==> config.mk <==
export PLATFORM = asap7
export DESIGN_NAME = simon_fsm_hard
export DESIGN_NICKNAME = d
export VERILOG_FILES = /design/src/rtl/simon_pkg.sv /design/src/rtl/simon_btn_edge.sv /design/src/rtl/simon_fsm_hard.sv
export SDC_FILE = /design/constraint.sdc
export NUM_CORES = 1
export LEC_CHECK = 0
export BUFFER_PORTS_ARGS = -buffer_cell BUFx2_ASAP7_75t_R
export CORE_AREA = 2 2 11 11.2
export CORNER = TC
export CTS_CLUSTER_SIZE = 24
export DETAILED_ROUTE_END_ITERATION = 6
export DIE_AREA = 0 0 13 13.2
export PLACE_DENSITY = 0.55
export SYNTH_ARGS = -nofsm -noshare
export SYNTH_HDL_FRONTEND = slang
export SYNTH_SLANG_ARGS = --single-unit
==> constraint.sdc <==
# times in ps, capacitances in fF
create_clock -name clk_tick -period 271 [get_ports clk_tick]
set_clock_uncertainty 5 [all_clocks]
set_input_delay 27.1 -clock clk_tick [delete_from_list [all_inputs] [get_ports clk_tick]]
set_output_delay 27.1 -clock clk_tick [all_outputs]
set_load 0.5 [all_outputs]
==> src/rtl/simon_pkg.sv <==
// Shared types and helpers for the Simon game controller: state codes,
// the hard-coded colour sequence and the one-hot LED encoder.
package simon_pkg;

    typedef enum logic [2:0] {
        S_INIT  = 3'd0,
        S_PLAY  = 3'd1,
        S_WAIT  = 3'd2,
        S_CHECK = 3'd3,
        S_ERROR = 3'd4
    } state_t;

    localparam logic [3:0] LED_ALL   = 4'b1111;
    localparam logic [3:0] INIT_LAST = 4'd3;

    // Fixed colour sequence: element i is colour (i mod 4).
    function automatic logic [1:0] SEQ(input int unsigned idx);
        return 2'(idx % 4);
    endfunction

    function automatic logic [3:0] onehot4(input logic [1:0] c);
        return 4'b0001 << c;
    endfunction

endpackage

==> src/rtl/simon_btn_edge.sv <==
// Button press front end: registers the debounced button, turns each press
// into a single-tick event and holds the colour chosen for the check.
module simon_btn_edge (
    input  logic       clk_tick,
    input  logic       reset,
    input  logic       btn_valid_i,
    input  logic [1:0] btn_val_i,
    input  logic       cap_en_i,
    output logic       press_evt_o,
    output logic [1:0] val_o,
    output logic [1:0] btn_cap_o
);

    logic       valid_q;
    logic       valid_qq;
    logic [1:0] val_q;
    logic [1:0] btn_cap;

    always_ff @(posedge clk_tick) begin
        if (reset) begin
            valid_q  <= 1'b0;
            valid_qq <= 1'b0;
            val_q    <= 2'd0;
            btn_cap  <= 2'd0;
        end else begin
            valid_q  <= btn_valid_i;
            valid_qq <= valid_q;
            val_q    <= btn_val_i;
            if (cap_en_i) begin
                btn_cap <= val_q;
            end
        end
    end

    // Rising edge of the registered valid: one event per press, however long it is held.
    assign press_evt_o = valid_q & ~valid_qq;
    assign val_o       = val_q;
    assign btn_cap_o   = btn_cap;

endmodule

==> src/rtl/simon_fsm_hard.sv <==
// Simon game controller: attract/init, playback of a growing sequence prefix,
// input collection and checking, error and win handling. All outputs registered.
module simon_fsm_hard
    import simon_pkg::*;
#(
    parameter int N          = 4,
    parameter int SHOW_TICKS = 2
) (
    input  logic       clk_tick,
    input  logic       reset,
    input  logic       btn_valid,
    input  logic [1:0] btn_val,
    output logic [3:0] led,
    output logic       error_led,
    output logic [2:0] state,
    output logic [3:0] init_cnt
);

    localparam int RW = $clog2(N + 1);
    localparam int IW = (N > 1) ? $clog2(N) : 1;
    localparam int SW = (SHOW_TICKS > 0) ? $clog2(SHOW_TICKS + 1) : 1;

    state_t        state_q, state_d;
    logic [3:0]    init_cnt_q, init_cnt_d;
    logic [RW-1:0] round_cnt, round_cnt_d;
    logic [IW-1:0] input_idx, input_idx_d;
    logic [IW-1:0] play_idx, play_idx_d;
    logic [SW-1:0] show_cnt, show_cnt_d;
    logic [3:0]    led_q, led_d;
    logic          err_q, err_d;

    logic          cap_en;
    logic          press_evt;
    logic [1:0]    val_q;
    logic [1:0]    btn_cap;
    logic          last_play;
    logic          last_input;

    simon_btn_edge u_btn_edge (
        .clk_tick    (clk_tick),
        .reset       (reset),
        .btn_valid_i (btn_valid),
        .btn_val_i   (btn_val),
        .cap_en_i    (cap_en),
        .press_evt_o (press_evt),
        .val_o       (val_q),
        .btn_cap_o   (btn_cap)
    );

    assign last_play  = (RW'(play_idx) + RW'(1)) == round_cnt;
    assign last_input = (RW'(input_idx) + RW'(1)) == round_cnt;

    always_comb begin
        state_d     = state_q;
        init_cnt_d  = init_cnt_q;
        round_cnt_d = round_cnt;
        input_idx_d = input_idx;
        play_idx_d  = play_idx;
        show_cnt_d  = show_cnt;
        cap_en      = 1'b0;

        case (state_q)
            S_INIT: begin
                if (init_cnt_q == INIT_LAST) begin
                    state_d    = S_PLAY;
                    init_cnt_d = '0;
                    play_idx_d = '0;
                    show_cnt_d = '0;
                end else begin
                    init_cnt_d = init_cnt_q + 4'd1;
                end
            end
            // show_cnt == SHOW_TICKS is the dark gap after each element.
            S_PLAY: begin
                if (show_cnt == SW'(SHOW_TICKS)) begin
                    if (last_play) begin
                        state_d     = S_WAIT;
                        input_idx_d = '0;
                    end else begin
                        play_idx_d = play_idx + 1'b1;
                        show_cnt_d = '0;
                    end
                end else begin
                    show_cnt_d = show_cnt + 1'b1;
                end
            end
            S_WAIT: begin
                if (press_evt) begin
                    state_d = S_CHECK;
                    cap_en  = 1'b1;
                end
            end
            S_CHECK: begin
                if (btn_cap != SEQ(32'(input_idx))) begin
                    state_d = S_ERROR;
                end else if (!last_input) begin
                    input_idx_d = input_idx + 1'b1;
                    state_d     = S_WAIT;
                end else if (round_cnt != RW'(N)) begin
                    round_cnt_d = round_cnt + 1'b1;
                    input_idx_d = '0;
                    play_idx_d  = '0;
                    show_cnt_d  = '0;
                    state_d     = S_PLAY;
                end else begin
                    round_cnt_d = RW'(1);
                    input_idx_d = '0;
                    init_cnt_d  = '0;
                    state_d     = S_INIT;
                end
            end
            S_ERROR: begin
                if (press_evt) begin
                    round_cnt_d = RW'(1);
                    input_idx_d = '0;
                    play_idx_d  = '0;
                    show_cnt_d  = '0;
                    state_d     = S_PLAY;
                end
            end
            default: begin
                state_d    = S_INIT;
                init_cnt_d = '0;
            end
        endcase

        // LEDs are registered from the state being entered so they line up with it.
        led_d = '0;
        case (state_d)
            S_INIT:  led_d = LED_ALL;
            S_PLAY: begin
                if (show_cnt_d < SW'(SHOW_TICKS)) begin
                    led_d = onehot4(SEQ(32'(play_idx_d)));
                end
            end
            S_CHECK: led_d = onehot4(val_q);
            default: ;
        endcase
        err_d = (state_d == S_ERROR);
    end

    always_ff @(posedge clk_tick) begin
        if (reset) begin
            state_q    <= S_INIT;
            init_cnt_q <= '0;
            round_cnt  <= RW'(1);
            input_idx  <= '0;
            play_idx   <= '0;
            show_cnt   <= '0;
            led_q      <= '0;
            err_q      <= 1'b0;
        end else begin
            state_q    <= state_d;
            init_cnt_q <= init_cnt_d;
            round_cnt  <= round_cnt_d;
            input_idx  <= input_idx_d;
            play_idx   <= play_idx_d;
            show_cnt   <= show_cnt_d;
            led_q      <= led_d;
            err_q      <= err_d;
        end
    end

    assign led       = led_q;
    assign error_led = err_q;
    assign state     = state_q;
    assign init_cnt  = init_cnt_q;

endmodule

**Word level (Yosys, flattened, before mapping)**

Cells that the tools add are included.

- Bits of input ports: 5
- Word-level logic and storage cells: 97
- Output and inout port bits: 12
- Flip-flop bits (word level): 27

- Bitwise logic cells: 3
- Shifts and indexed selects: 2
- Equal/unequal tests: 19
- Multiplexer cells: 45
- Add/sub/neg operators: 7
- Reductions and logical operators: 8
- Order comparisons: 1

Operator list:

| cell | count |
|---|---|
| 2-to-1 mux 2 bit | 20 |
| 2-to-1 mux 3 bit | 10 |
| case mux 4 bit (3 select lines) | 2 |
| 2-to-1 mux 4 bit | 5 |
| case mux 2 bit (4 select lines) | 2 |
| case mux 3 bit (5 select lines) | 1 |
| inequality test 2 bit (second input constant) | 6 |
| == test 3 x 2 -> 1 bit (second input constant) | 3 |
| AND reduction 4 bit | 2 |
| left shift 1 x 2 -> 4 bit (first input constant) | 2 |
| adder 2 x 1 -> 2 bit (second input constant) | 3 |
| adder 2 x 1 -> 3 bit (second input constant) | 2 |
| == test 3 x 1 -> 1 bit (second input constant) | 2 |
| == test 3 bit | 2 |
| == test 3 bit (second input constant) | 2 |
| zero test 3 bit | 2 |
| case mux 2 bit (3 select lines) | 1 |
| case mux 3 bit (2 select lines) | 1 |
| AND reduction 5 bit | 1 |
| adder 4 x 1 -> 4 bit (second input constant) | 1 |
| == test 4 x 2 -> 1 bit (second input constant) | 1 |
| adder 3 x 1 -> 3 bit (second input constant) | 1 |
| 2-to-1 mux 1 bit | 3 |
| inequality test 3 bit (second input constant) | 1 |
| other kinds (8) | 9 |

**Logic depth before layout (Yosys ltp)**

Gate-level depths: netlist (run 1).

- Depth after elaboration: 8
- Depth in mapped cells: 8
- Mapped depth without buffers: 6

**Modules after synthesis**

From an unflattened synthesis (run 1), not the netlist that was laid out.

- Cells, all modules: 195
- Area, all modules: 23.474 sq um

Modules (own cells, without submodules):

| module | cells an instance | area an instance (sq um) | times used | sequential area each (sq um) |
|---|---|---|---|---|
| simon_fsm_hard | 174 | 20.572 | 1 | 5.832 |
| simon_btn_edge | 21 | 2.901 | 1 | 1.750 |

**Worst setup path before layout (run 1)**

Ideal clock, no wire load.

- Path type: register to register
- Start: reg round_cnt[0]
- End: reg led_q[0], in the netlist led[0]
- Library setup time: 6.8 ps
- Stages on the path, launching flop included: 8
- Path buffers: 1
- Slack: -40.1 ps
- Arrival: 299.4 ps
- Clock period less this slack: 311.1 ps
- Data required time: 259.2 ps
- Path through: DFFHQNx1 -> INVx1 -> OR5x2 -> AO31x2 -> AO221x1 -> BUFx6f -> AO21x1 -> OA211x2

- Cells in the longest elaborated chain, start to end: 8
- Elaborated cells between the ends (all ways): 28
- Those cells by class: 1 x order compare; 5 x eq/ne; 1 x shift; 20 x mux; 1 x reduce/logical

Ends and longest elaborated chain:

| item | RTL line | text |
|---|---|---|
| start: declaration | simon_fsm_hard.sv:25 | `logic [RW-1:0] round_cnt, round_cnt_d;` |
| start signal: assignment | simon_fsm_hard.sv:155 | `round_cnt <= round_cnt_d;` |
| inequality test 3 bit | simon_fsm_hard.sv:99 | `end else if (round_cnt != RW'(N)) begin` |
| 2-to-1 mux 2 bit | simon_fsm_hard.sv:99 |  |
| 2-to-1 mux 2 bit | simon_fsm_hard.sv:96 | `end else if (!last_input) begin` |
| 2-to-1 mux 2 bit | simon_fsm_hard.sv:94 | `if (btn_cap != SEQ(32'(input_idx))) begin` |
| case mux 2 bit (4 select lines) | simon_fsm_hard.sv:62 | `case (state_q)` |
| less-than comparator 2 bit / left shift 1 x 2 -> 4 bit (equally long branches) | simon_fsm_hard.sv:132, simon_pkg.sv:22 |  |
| 2-to-1 mux 4 bit | simon_fsm_hard.sv:132 | `if (show_cnt_d < SW'(SHOW_TICKS)) begin` |
| case mux 4 bit (3 select lines) (*) | simon_fsm_hard.sv:129 | `case (state_d)` |
| end signal: assignment | simon_fsm_hard.sv:159 | `led_q <= led_d;` |
| end: declaration | simon_fsm_hard.sv:29 | `logic [3:0] led_q, led_d;` |

Every way passes the cells marked *; elsewhere a longest branch is shown, timed or not.
A chain may end at the register's enable or synchronous reset.

**Worst setup path after layout (run 1)**

- Start: reg round_cnt[1]
- End: reg led_q[2], in the netlist led[2]

The elaborated chain is that of the path after synthesis.

==> reports/qor.txt, run 1 <==
Status -> finished, violations left
Failing checks -> negative setup slack
Maximum Capacitance Violations -> 0
#FFs+latches synth -> 26
Global placement routability congestion -> 0.597
Crit-path max FO -> 7
Peak supply drop -> 2030 uV
Hold Vio Cnt, Final -> 0
FF-to-FF End -> led[2]$_SDFF_PP0_
Yosys cell types -> 35
Starting DRT DRC Count -> 44
P_leak -> 33.7 nW
Number of global-route vias before repair -> 1,726
Pre-Repair DR Iteration Count -> 2
Final worst-path cycle share -> 1.15
Most frequent cells in the layout -> BUFx3 (36), BUFx2 (26), DFFHQNx1 (25)
Power density over the cells -> 7030 mW/mm2
Detail Route Antenna Nets -> 0
Die area -> 172 um2
Average size of a mapped cell -> 0.123 um2
First-pass GRT wire length -> 808 um
PortBufs -> 16
Worst skew pair latency -> 52 ps
Cells along the critical path -> INVx1, OR5x2, AO31x2, AO221x1, BUFx3, OAI21x1, OA211x2
I/O Pins -> 17
Final worst setup slack -> -39.4 ps
Worst reg2reg setup slack -> -39 ps
Largest net degree at the start of global routing -> 15
Synth warn -> 1
Path depth of the worst reg2reg path -> 7
Clock period minus final worst setup slack -> 310 ps
Via count -> 1,905
Rel. slew slack -> 0.651
Max incr delay on CP -> 80 ps
# Post-CTS Setup Buffers -> 0
Clk sinks -> 26
Worst-path clk slew -> 46 ps
Worst-margin pin slew -> 112 ps
WL/cell -> 1.61 um
Synthesized area -> 23.7 um2
CTS Buffer Depth -> 2
CP Capture Point -> led[2]$_SDFF_PP0_
Starting Density -> 0.298
Finish-stage setup viols -> 15
# DRC -> 0
DRT Wirelength -> 511 um
Top FF cell, synth -> DFFHQNx1
Synth-to-Final Area Change -> 29.9%
CTS buffer count -> 3
Sequential share of the synthesized area -> 0.320
Remaining global-route overflow -> 0
CTS root buf -> BUFx2
Area of the multi-input gates -> 14.4 um2
CP Data Required Time -> 307 ps
Crit-path slowest cell -> DFFHQNx2
CTS tree -> done
Net Count, Synth -> 198
Crit. End Element -> register
Site row count -> 33
Most common cell after layout, fill and taps aside -> BUFx3
Setup CP Type -> reg -> reg
Slew Viols, Final -> 0
DP HPWL -> 395 um
Fin nets -> 257
WP data arrival -> 347 ps
Ant diodes -> 0
RSZ-0062 raised after global routing -> true
Die H -> 13.2 um
H-tree depth -> 1
Layout cell share with drive strength beyond 1 -> 0.498
Worst hold slack -> 10.9 ps
Worst hold path type -> in -> reg
CP Launch Type -> register
Worst r2r src -> round_cnt[1]$_SDFFE_PP0P_
Filler cells -> 417
FF+latch area -> 7.60 um2
Total power -> 216 uW
GRT Resource Usage Total -> 0.0354
Fmax -> 3.22 GHz
Core Area -> 79.4 um2
Mapped Cells -> 193
Avg Vias per Cell -> 6.01
Die width -> 13 um
CP startpoint -> round_cnt[1]$_SDFFE_PP0P_
Ys async rst share -> 0
## through the flow
step | TNS (ps) | setup WS, ps | util | cell area, um2 | std cells
CTS | -363 | -38.9 | 0.385 | 30.6 | 317
global placement | -365 | -35.9 | 0.372 | 29.6 | 306
detailed placement | -412 | -41.0 | 0.372 | 29.6 | 306
floorplan | -153 | -31.8 | - | 23.9 | 193
finish | -377 | -39.4 | 0.388 | 30.8 | 317
global route | -476 | -46.2 | 0.388 | 30.8 | 317
## Yosys cell counts (all sizes together) (3+ instances only)
library cell | instances | area share
AND2 | 14 | 0.052
OR2 | 6 | 0.022
OR4 | 3 | 0.013
AOI21 | 4 | 0.020
DFFHQN | 26 | 0.32
INV | 26 | 0.050
OA21 | 9 | 0.039
AO21 | 7 | 0.026
NOR2 | 12 | 0.044
OAI21 | 4 | 0.020
XNOR2 | 3 | 0.020
NAND2 | 12 | 0.044
AND4 | 7 | 0.031
AND3 | 12 | 0.044
OR3 | 11 | 0.041
AND5 | 4 | 0.020
BUF | 8 | 0.039
OA211 | 7 | 0.034
AO221 | 3 | 0.019
## critical path, delay by kind of cell (launching register included)
| family | cells | cell delay [ps] |
|---|---|---|
| AND/OR/NAND/NOR | 1 | 61 |
| AO/OA/AOI/OAI | 4 | 102 |
| flip-flops | 1 | 80 |
| buffers and inverters | 2 | 50 |
## how the worst min path moves through the flow
stage                                           endpoint  cells past startpoint  startpoint
final                           init_cnt[3]$_SDFFE_PP0P_                      3       reset
after floorplan           u_btn_edge.val_o[0]$_SDFF_PP0_                      1  btn_val[0]
after global routing                 state[1]$_SDFF_PP0_                      3       reset
after global placement     u_btn_edge.valid_q$_SDFF_PP0_                      2   btn_valid
after detailed placement  u_btn_edge.val_o[0]$_SDFF_PP0_                      2  btn_val[0]
after CTS                            state[1]$_SDFF_PP0_                      3       reset
## per-layer routing
layer  share of wire  vias up  wire, um  track usage
M2              0.46     1053       234       0.0837
M6                 0        0         0            0
M4             0.053        9        27       0.0120
M1                 -      790         -            -
M5             0.012        0         6      0.00582
M3              0.48       53       243       0.0701
M7                 0        -         0            0
## state kept, by name (all words and copies together), names as in the netlist
name and cells:
u_btn_edge.btn_cap_o 2, init_cnt 4, u_btn_edge.val_o 2, input_idx 2
u_btn_edge.valid_qq 1, play_idx 2, u_btn_edge.valid_q 1, state 3
round_cnt 3, led 4, show_cnt 2
## cell type report
| type | instances | share of cell area |
|---|---|---|
| sequential | 26 | 0.247 |
| timing repair buffer | 62 | 0.171 |
| clock buffer | 4 | 0.0109 |
| multi-input combinational | 133 | 0.469 |
| inverter | 26 | 0.0393 |
| tap | 66 | 0.0626 |
## cells by family after synthesis
group / Yosys count / synth area share
AND/OR/NAND/NOR: 85 / 0.336
buffers and inverters: 34 / 0.0887
flip-flops: 26 / 0.320
XOR/XNOR: 5 / 0.0345
AO/OA/AOI/OAI: 43 / 0.221
## where the power goes
part,switching [mW],internal (mW)
logic,0.0187,0.0228
clock network,0.0352,0.0182
registers,0.00336,0.118
total,0.0573,0.159
## what timing repair did
item	in CTS	in global routing
endpoints found under the setup margin	18	19
resized for setup	2	3
hold buffers	7	0
pin swaps	8	2
endpoints found under the hold margin	10	0
cloned	0	0
Note: power is estimated with default switching activity, not from simulation.
==> run 2, diff against run 1 <==
Settings changed: CORE_AREA 2 2 11 11.2 to 2 2 8.8 9, DIE_AREA 0 0 13 13.2 to 0 0 10.8 11, PLACE_DENSITY 0.55 to 0.82.
==> reports/qor.txt, run 2 (synthesis gave the netlist of run 1 again) <==
Core Util, Final -> 0.675 (was 0.388)
Avg Vias per Cell -> 6.24 (was 6.01)
GRT Resource Usage Total -> 0.0481 (was 0.0354)
Buf/Inv on CP -> 1 (was 2)
Die width -> 10.8 um (was 13 um)
Fin nets -> 259 (was 257)
Rel. slew slack -> 0.690 (was 0.651)
Most common cell after layout, fill and taps aside -> BUFx3 (unchanged)
Worst hold path startpoint -> reset (unchanged)
Finish-stage setup viols -> 19 (was 15)
Internal power -> 153 uW (was 159 uW)
Worst hold path type -> in -> reg (unchanged)
Failing checks -> negative setup slack (unchanged)
DRT Wirelength -> 469 um (was 511 um)
Status -> finished, violations left (unchanged)
CTS Buffer Depth -> 2 (unchanged)
Power density over the cells -> 6810 mW/mm2 (was 7030 mW/mm2)
RSZ-0062 raised after global routing -> true (unchanged)
Final worst-path cycle share -> 1.12 (was 1.15)
Slew Viols, Final -> 0 (unchanged)
Clock period minus final worst setup slack -> 302 ps (was 310 ps)
Synth-to-Final Area Change -> 28.8% (was 29.9%)
Combinational power share -> 0.203 (was 0.192)
PortBufs -> 16 (unchanged)
CP startpoint -> round_cnt[1]$_SDFFE_PP0P_ (unchanged)
Pre-Repair DR Iteration Count -> 4 (was 2)
Fmax -> 3.31 GHz (was 3.22 GHz)
Final worst setup slack -> -31.3 ps (was -39.4 ps)
Cells along the critical path -> XOR2x1, OR4x1, AO31x2, AO221x1, BUFx6f, NAND2x1, OA211x2 (was INVx1, OR5x2, AO31x2, AO221x1, BUFx3, OAI21x1, OA211x2)
Worst r2r src -> round_cnt[1]$_SDFFE_PP0P_ (unchanged)
Crit. End Element -> register (unchanged)
First-pass GRT wire length -> 756 um (was 808 um)
Crit-path max FO -> 7 (unchanged)
Setup CP Type -> reg -> reg (unchanged)
Worst-path clk slew -> 44 ps (was 46 ps)
Number of global-route vias before repair -> 1,740 (was 1,726)
Most frequent cells in the layout -> BUFx3 (37), BUFx2 (25), DFFHQNx1 (25) (was BUFx3 (36), BUFx2 (26), DFFHQNx1 (25))
Sw power -> 54.8 uW (was 57.3 uW)
Site row count -> 25 (was 33)
Global placement routability congestion -> 0.541 (was 0.597)
Crit-path slowest cell -> DFFHQNx2 (unchanged)
Die H -> 11 um (was 13.2 um)
Worst skew pair latency -> 52 ps (about the same)
Cell family with most CP delay -> compound AO/OA/AOI/OAI gates (unchanged)
Largest net degree at the start of global routing -> 14 (was 15)
Remaining global-route overflow -> 0 (unchanged)
Reg power frac -> 0.582 (was 0.561)
Die area -> 119 um2 (was 172 um2)
CTS root buf -> BUFx2 (unchanged)
Maximum Capacitance Violations -> 0 (unchanged)
WP data arrival -> 337 ps (was 347 ps)
Layout cell share with drive strength beyond 1 -> 0.504 (was 0.498)
Sw frac -> 0.264 (was 0.265)
Starting DRT DRC Count -> 45 (was 44)
Max incr delay on CP -> 85 ps (was 80 ps)
H-tree depth -> 1 (unchanged)
WL/cell -> 1.55 um (was 1.61 um)
Detail Route Antenna Nets -> 0 (unchanged)
Peak supply drop -> 1710 uV (was 2030 uV)
Starting Density -> 0.524 (was 0.298)
Worst reg2reg setup slack -> -31 ps (was -39 ps)
CTS buffer count -> 3 (unchanged)
CP Data Required Time -> 306 ps (was 307 ps)
Hold Vio Cnt, Final -> 0 (unchanged)
Clk sinks -> 26 (unchanged)
DP HPWL -> 375 um (was 395 um)
Clk pwr share -> 0.215 (was 0.247)
I/O Pins -> 17 (unchanged)
Post-Place Cells -> 289 (was 306)
Setup_tns -> -306 ps (was -377 ps)
Total power -> 208 uW (was 216 uW)
# DRC -> 0 (unchanged)
Worst-margin pin slew -> 99.3 ps (was 112 ps)
Ant diodes -> 0 (unchanged)
Via count -> 1,884 (was 1,905)
CTS tree -> done (unchanged)
Core Area -> 45.2 um2 (was 79.4 um2)
Non-filler cells, final -> 302 (was 317)
P_leak -> 34.4 nW (was 33.7 nW)
CP Launch Type -> register (unchanged)
## run 2: repair_timing
action	in CTS	in global routing
setup buffers	0	4
setup endpoints to repair	19	19
pin swaps	2	8
hold buffers	6	0
hold endpoints to repair	3	0
gates resized for setup	3	5
## run 2: power by group through the flow
stage | Sequential, mW | Combinational (mW) | Clock, mW
3_3_place_gp | 0.126 | 0.0399 | 0
5_1_grt | 0.121 | 0.0440 | 0.0481
4_1_cts | 0.121 | 0.0417 | 0.0450
6_report | 0.121 | 0.0421 | 0.0447
3_5_place_dp | 0.126 | 0.0402 | 0
2_1_floorplan | 0.126 | 0.0281 | 0
## run 2: area by class of cell
cell class,instances,area (um2)
Clock buffer,3,0.219
Fill cell,253,14.7
Inverter,26,1.22
Multi-Input combinational cell,133,14.4
Sequential cell,26,7.60
Tap cell,50,1.46
Timing Repair Buffer,64,5.57
## run 2: worst register-to-register path, stage delays in order (launching register included)
cell and delay, ps:
DFFHQNx2 85, XOR2x1 32, OR4x1 48, AO31x2 25
AO221x1 36, BUFx6f 23, NAND2x1 12, OA211x2 25
## run 2: metrics by stage
step	setup slack (ps)	instance area [um2]	hold WS, ps
finish	-31.3	30.5	3.19
global route	-36.9	30.5	3.85
CTS	-30.2	29.8	3.79
detailed placement	-36.4	29.0	44.8
global placement	-28.8	29.0	44.9
floorplan	-31.8	23.9	28.1
## run 2: layer usage
layer	wire length [um]	GRT usage	share of wire	vias to the layer above
M1	-	-	-	793
M2	182	0.103	0.39	1002
M3	245	0.102	0.52	74
M4	27	0.0125	0.058	15
M5	12	0.0141	0.026	0
M6	0	0	0	0
M7	0	0	0	-
## run 2: path summary, 6_finish.rpt
kind | end | cells past startpoint
setup / recovery | led[1]$_SDFF_PP0_ | 7
hold / removal | init_cnt[1]$_SDFFE_PP0P_ | 3
setup reg to reg | led[1]$_SDFF_PP0_ | 7
hold reg to reg | u_btn_edge.valid_qq$_SDFF_PP0_ | 1
==> run 3, diff against run 2 <==
Settings changed: RECOVER_POWER set to 100.
==> reports/qor.txt, run 3 (synthesis gave the netlist of run 1 again) <==
Status -> finished, violations left (unchanged)
Failing checks -> negative setup slack (unchanged)
Non-filler cells, final -> 302 (unchanged)
Setup CP Type -> reg -> reg (unchanged)
Post-Place Cells -> 289 (unchanged)
Peak supply drop -> 1730 uV (was 1710 uV)
Clk sinks -> 26 (unchanged)
RSZ-0062 raised after global routing -> true (unchanged)
Power density over the cells -> 6820 mW/mm2 (was 6810 mW/mm2)
Die width -> 10.8 um (unchanged)
Worst-path clk slew -> 43 ps (was 44 ps)
I/O Pins -> 17 (unchanged)
Finish-stage setup viols -> 19 (unchanged)
Crit-path max FO -> 7 (unchanged)
Slew Viols, Final -> 0 (unchanged)
M3 routed WL -> 242 um (was 245 um)
Detail Route Antenna Nets -> 0 (unchanged)
DP HPWL -> 375 um (unchanged)
Fmax -> 3.30 GHz (was 3.31 GHz)
P_leak -> 33.8 nW (was 34.4 nW)
Starting DRT DRC Count -> 41 (was 45)
First-pass GRT wire length -> 756 um (unchanged)
Fin nets -> 259 (unchanged)
Core Util, Final -> 0.671 (was 0.675)
Die H -> 11 um (unchanged)
Max incr delay on CP -> 85 ps (about the same)
Crit. End Element -> register (unchanged)
Total power -> 207 uW (was 208 uW)
Synth-to-Final Area Change -> 28.1% (was 28.8%)
CP Launch Type -> register (unchanged)
PortBufs -> 16 (unchanged)
CTS root buf -> BUFx2 (unchanged)
CTS Buffer Depth -> 2 (unchanged)
H-tree depth -> 1 (unchanged)
WL/cell -> 1.55 um (about the same)
Final worst-path cycle share -> 1.12 (about the same)
Site row count -> 25 (unchanged)
Cells along the critical path -> XOR2x1, OR4x1, AO31x2, AO221x1, BUFx6f, NAND2x1, OA211x2 (unchanged)
Largest net degree at the start of global routing -> 14 (unchanged)
Maximum Capacitance Violations -> 0 (unchanged)
Layout cell share with drive strength beyond 1 -> 0.492 (was 0.504)
Core Area -> 45.2 um2 (unchanged)
M4 WL -> 29 um (was 27 um)
Final worst setup slack -> -31.7 ps (was -31.3 ps)
DRT Wirelength -> 468 um (was 469 um)
Worst hold path type -> in -> reg (unchanged)
Rel. slew slack -> 0.691 (was 0.690)
Die area -> 119 um2 (unchanged)
Dpl ws -> -36.4 ps (unchanged)
Crit-path slowest cell -> DFFHQNx2 (unchanged)
WL M2 -> 183 um (was 182 um)
Worst-margin pin slew -> 98.8 ps (was 99.3 ps)
CTS buffer count -> 3 (unchanged)
GRT Resource Usage Total -> 0.0481 (unchanged)
CTS tree -> done (unchanged)
Worst skew pair latency -> 51 ps (was 52 ps)
CP Data Required Time -> 306 ps (about the same)
Ant diodes -> 0 (unchanged)
DP Area -> 29.0 um2 (unchanged)
# DRC -> 0 (unchanged)
Pre-Repair DR Iteration Count -> 4 (unchanged)
Remaining global-route overflow -> 0 (unchanged)
Finished Cell Area -> 30.3 um2 (was 30.5 um2)
Most frequent cells in the layout -> BUFx3 (32), BUFx2 (30), DFFHQNx1 (25) (was BUFx3 (37), BUFx2 (25), DFFHQNx1 (25))
Clock period minus final worst setup slack -> 303 ps (was 302 ps)
Via count -> 1,894 (was 1,884)
Most common cell after layout, fill and taps aside -> BUFx3 (unchanged)
Global placement routability congestion -> 0.541 (unchanged)
WP data arrival -> 337 ps (about the same)
Avg Vias per Cell -> 6.27 (was 6.24)
Hold Vio Cnt, Final -> 0 (unchanged)
Number of global-route vias before repair -> 1,740 (unchanged)
Starting Density -> 0.524 (unchanged)
## run 3: changes by cell type in the layout (fill, tap and decap cells not counted)
cell	change
AND2x4	-1
BUFx3	-5
BUFx2	+5
AND2x2	+1
INVx1	+3
INVx2	-3
## run 3: metal layers
metal,global-route usage,vias to the layer above,part of all wire
M6,0,0,0
M1,-,793,-
M5,0.0141,0,0.028
M4,0.0125,18,0.062
M7,0,-,0
M2,0.103,1001,0.39
M3,0.102,82,0.52
## run 3: report_power, final
part	switching (mW)	leakage (nW)	internal (mW)
registers	0.00299	5.83	0.118
clock network	0.0329	0.205	0.0117
logic	0.0186	27.7	0.0229
## run 3: layout make-up
cell class,instances,area [um2]
clock buffers,3,0.219
inverters,26,1.18
fillers,253,14.9
multi-input cells,133,14.4
well taps,50,1.46
flip-flops and latches,26,7.60
repair buffers,64,5.50
## run 3: worst max-delay path: cells and delay by family, from the launching register on
family | cells | cell delay (ps)
buf+inv | 1 | 23
simple gates | 2 | 60
compound gates | 3 | 86
flops | 1 | 85
xor+xnor | 1 | 32
## run 3: timing repair
action	in CTS	in global routing
setup buffers	0	4
endpoints found under the hold margin	3	0
hold buffers	6	0
gates cloned	0	0
endpoints found under the setup margin	19	19
gates resized for setup	3	5
pin swaps	2	8
## run 3: final timing paths
check	startpoint	endpoint	slack, ps	depth (start not counted)
setup / recovery	round_cnt[1]$_SDFFE_PP0P_	led[1]$_SDFF_PP0_	-32	7
hold reg to reg	u_btn_edge.valid_q$_SDFF_PP0_	u_btn_edge.valid_qq$_SDFF_PP0_	55	1
setup reg to reg	round_cnt[1]$_SDFFE_PP0P_	led[1]$_SDFF_PP0_	-32	7
hold / removal	reset	init_cnt[1]$_SDFFE_PP0P_	3	3
## run 3: stage by stage
stage	TNS [ps]	hold WS [ps]
2_1_floorplan	-153	28.1
3_3_place_gp	-327	44.9
3_5_place_dp	-400	44.8
4_1_cts	-310	3.79
5_1_grt	-399	3.85
6_report	-313	2.80
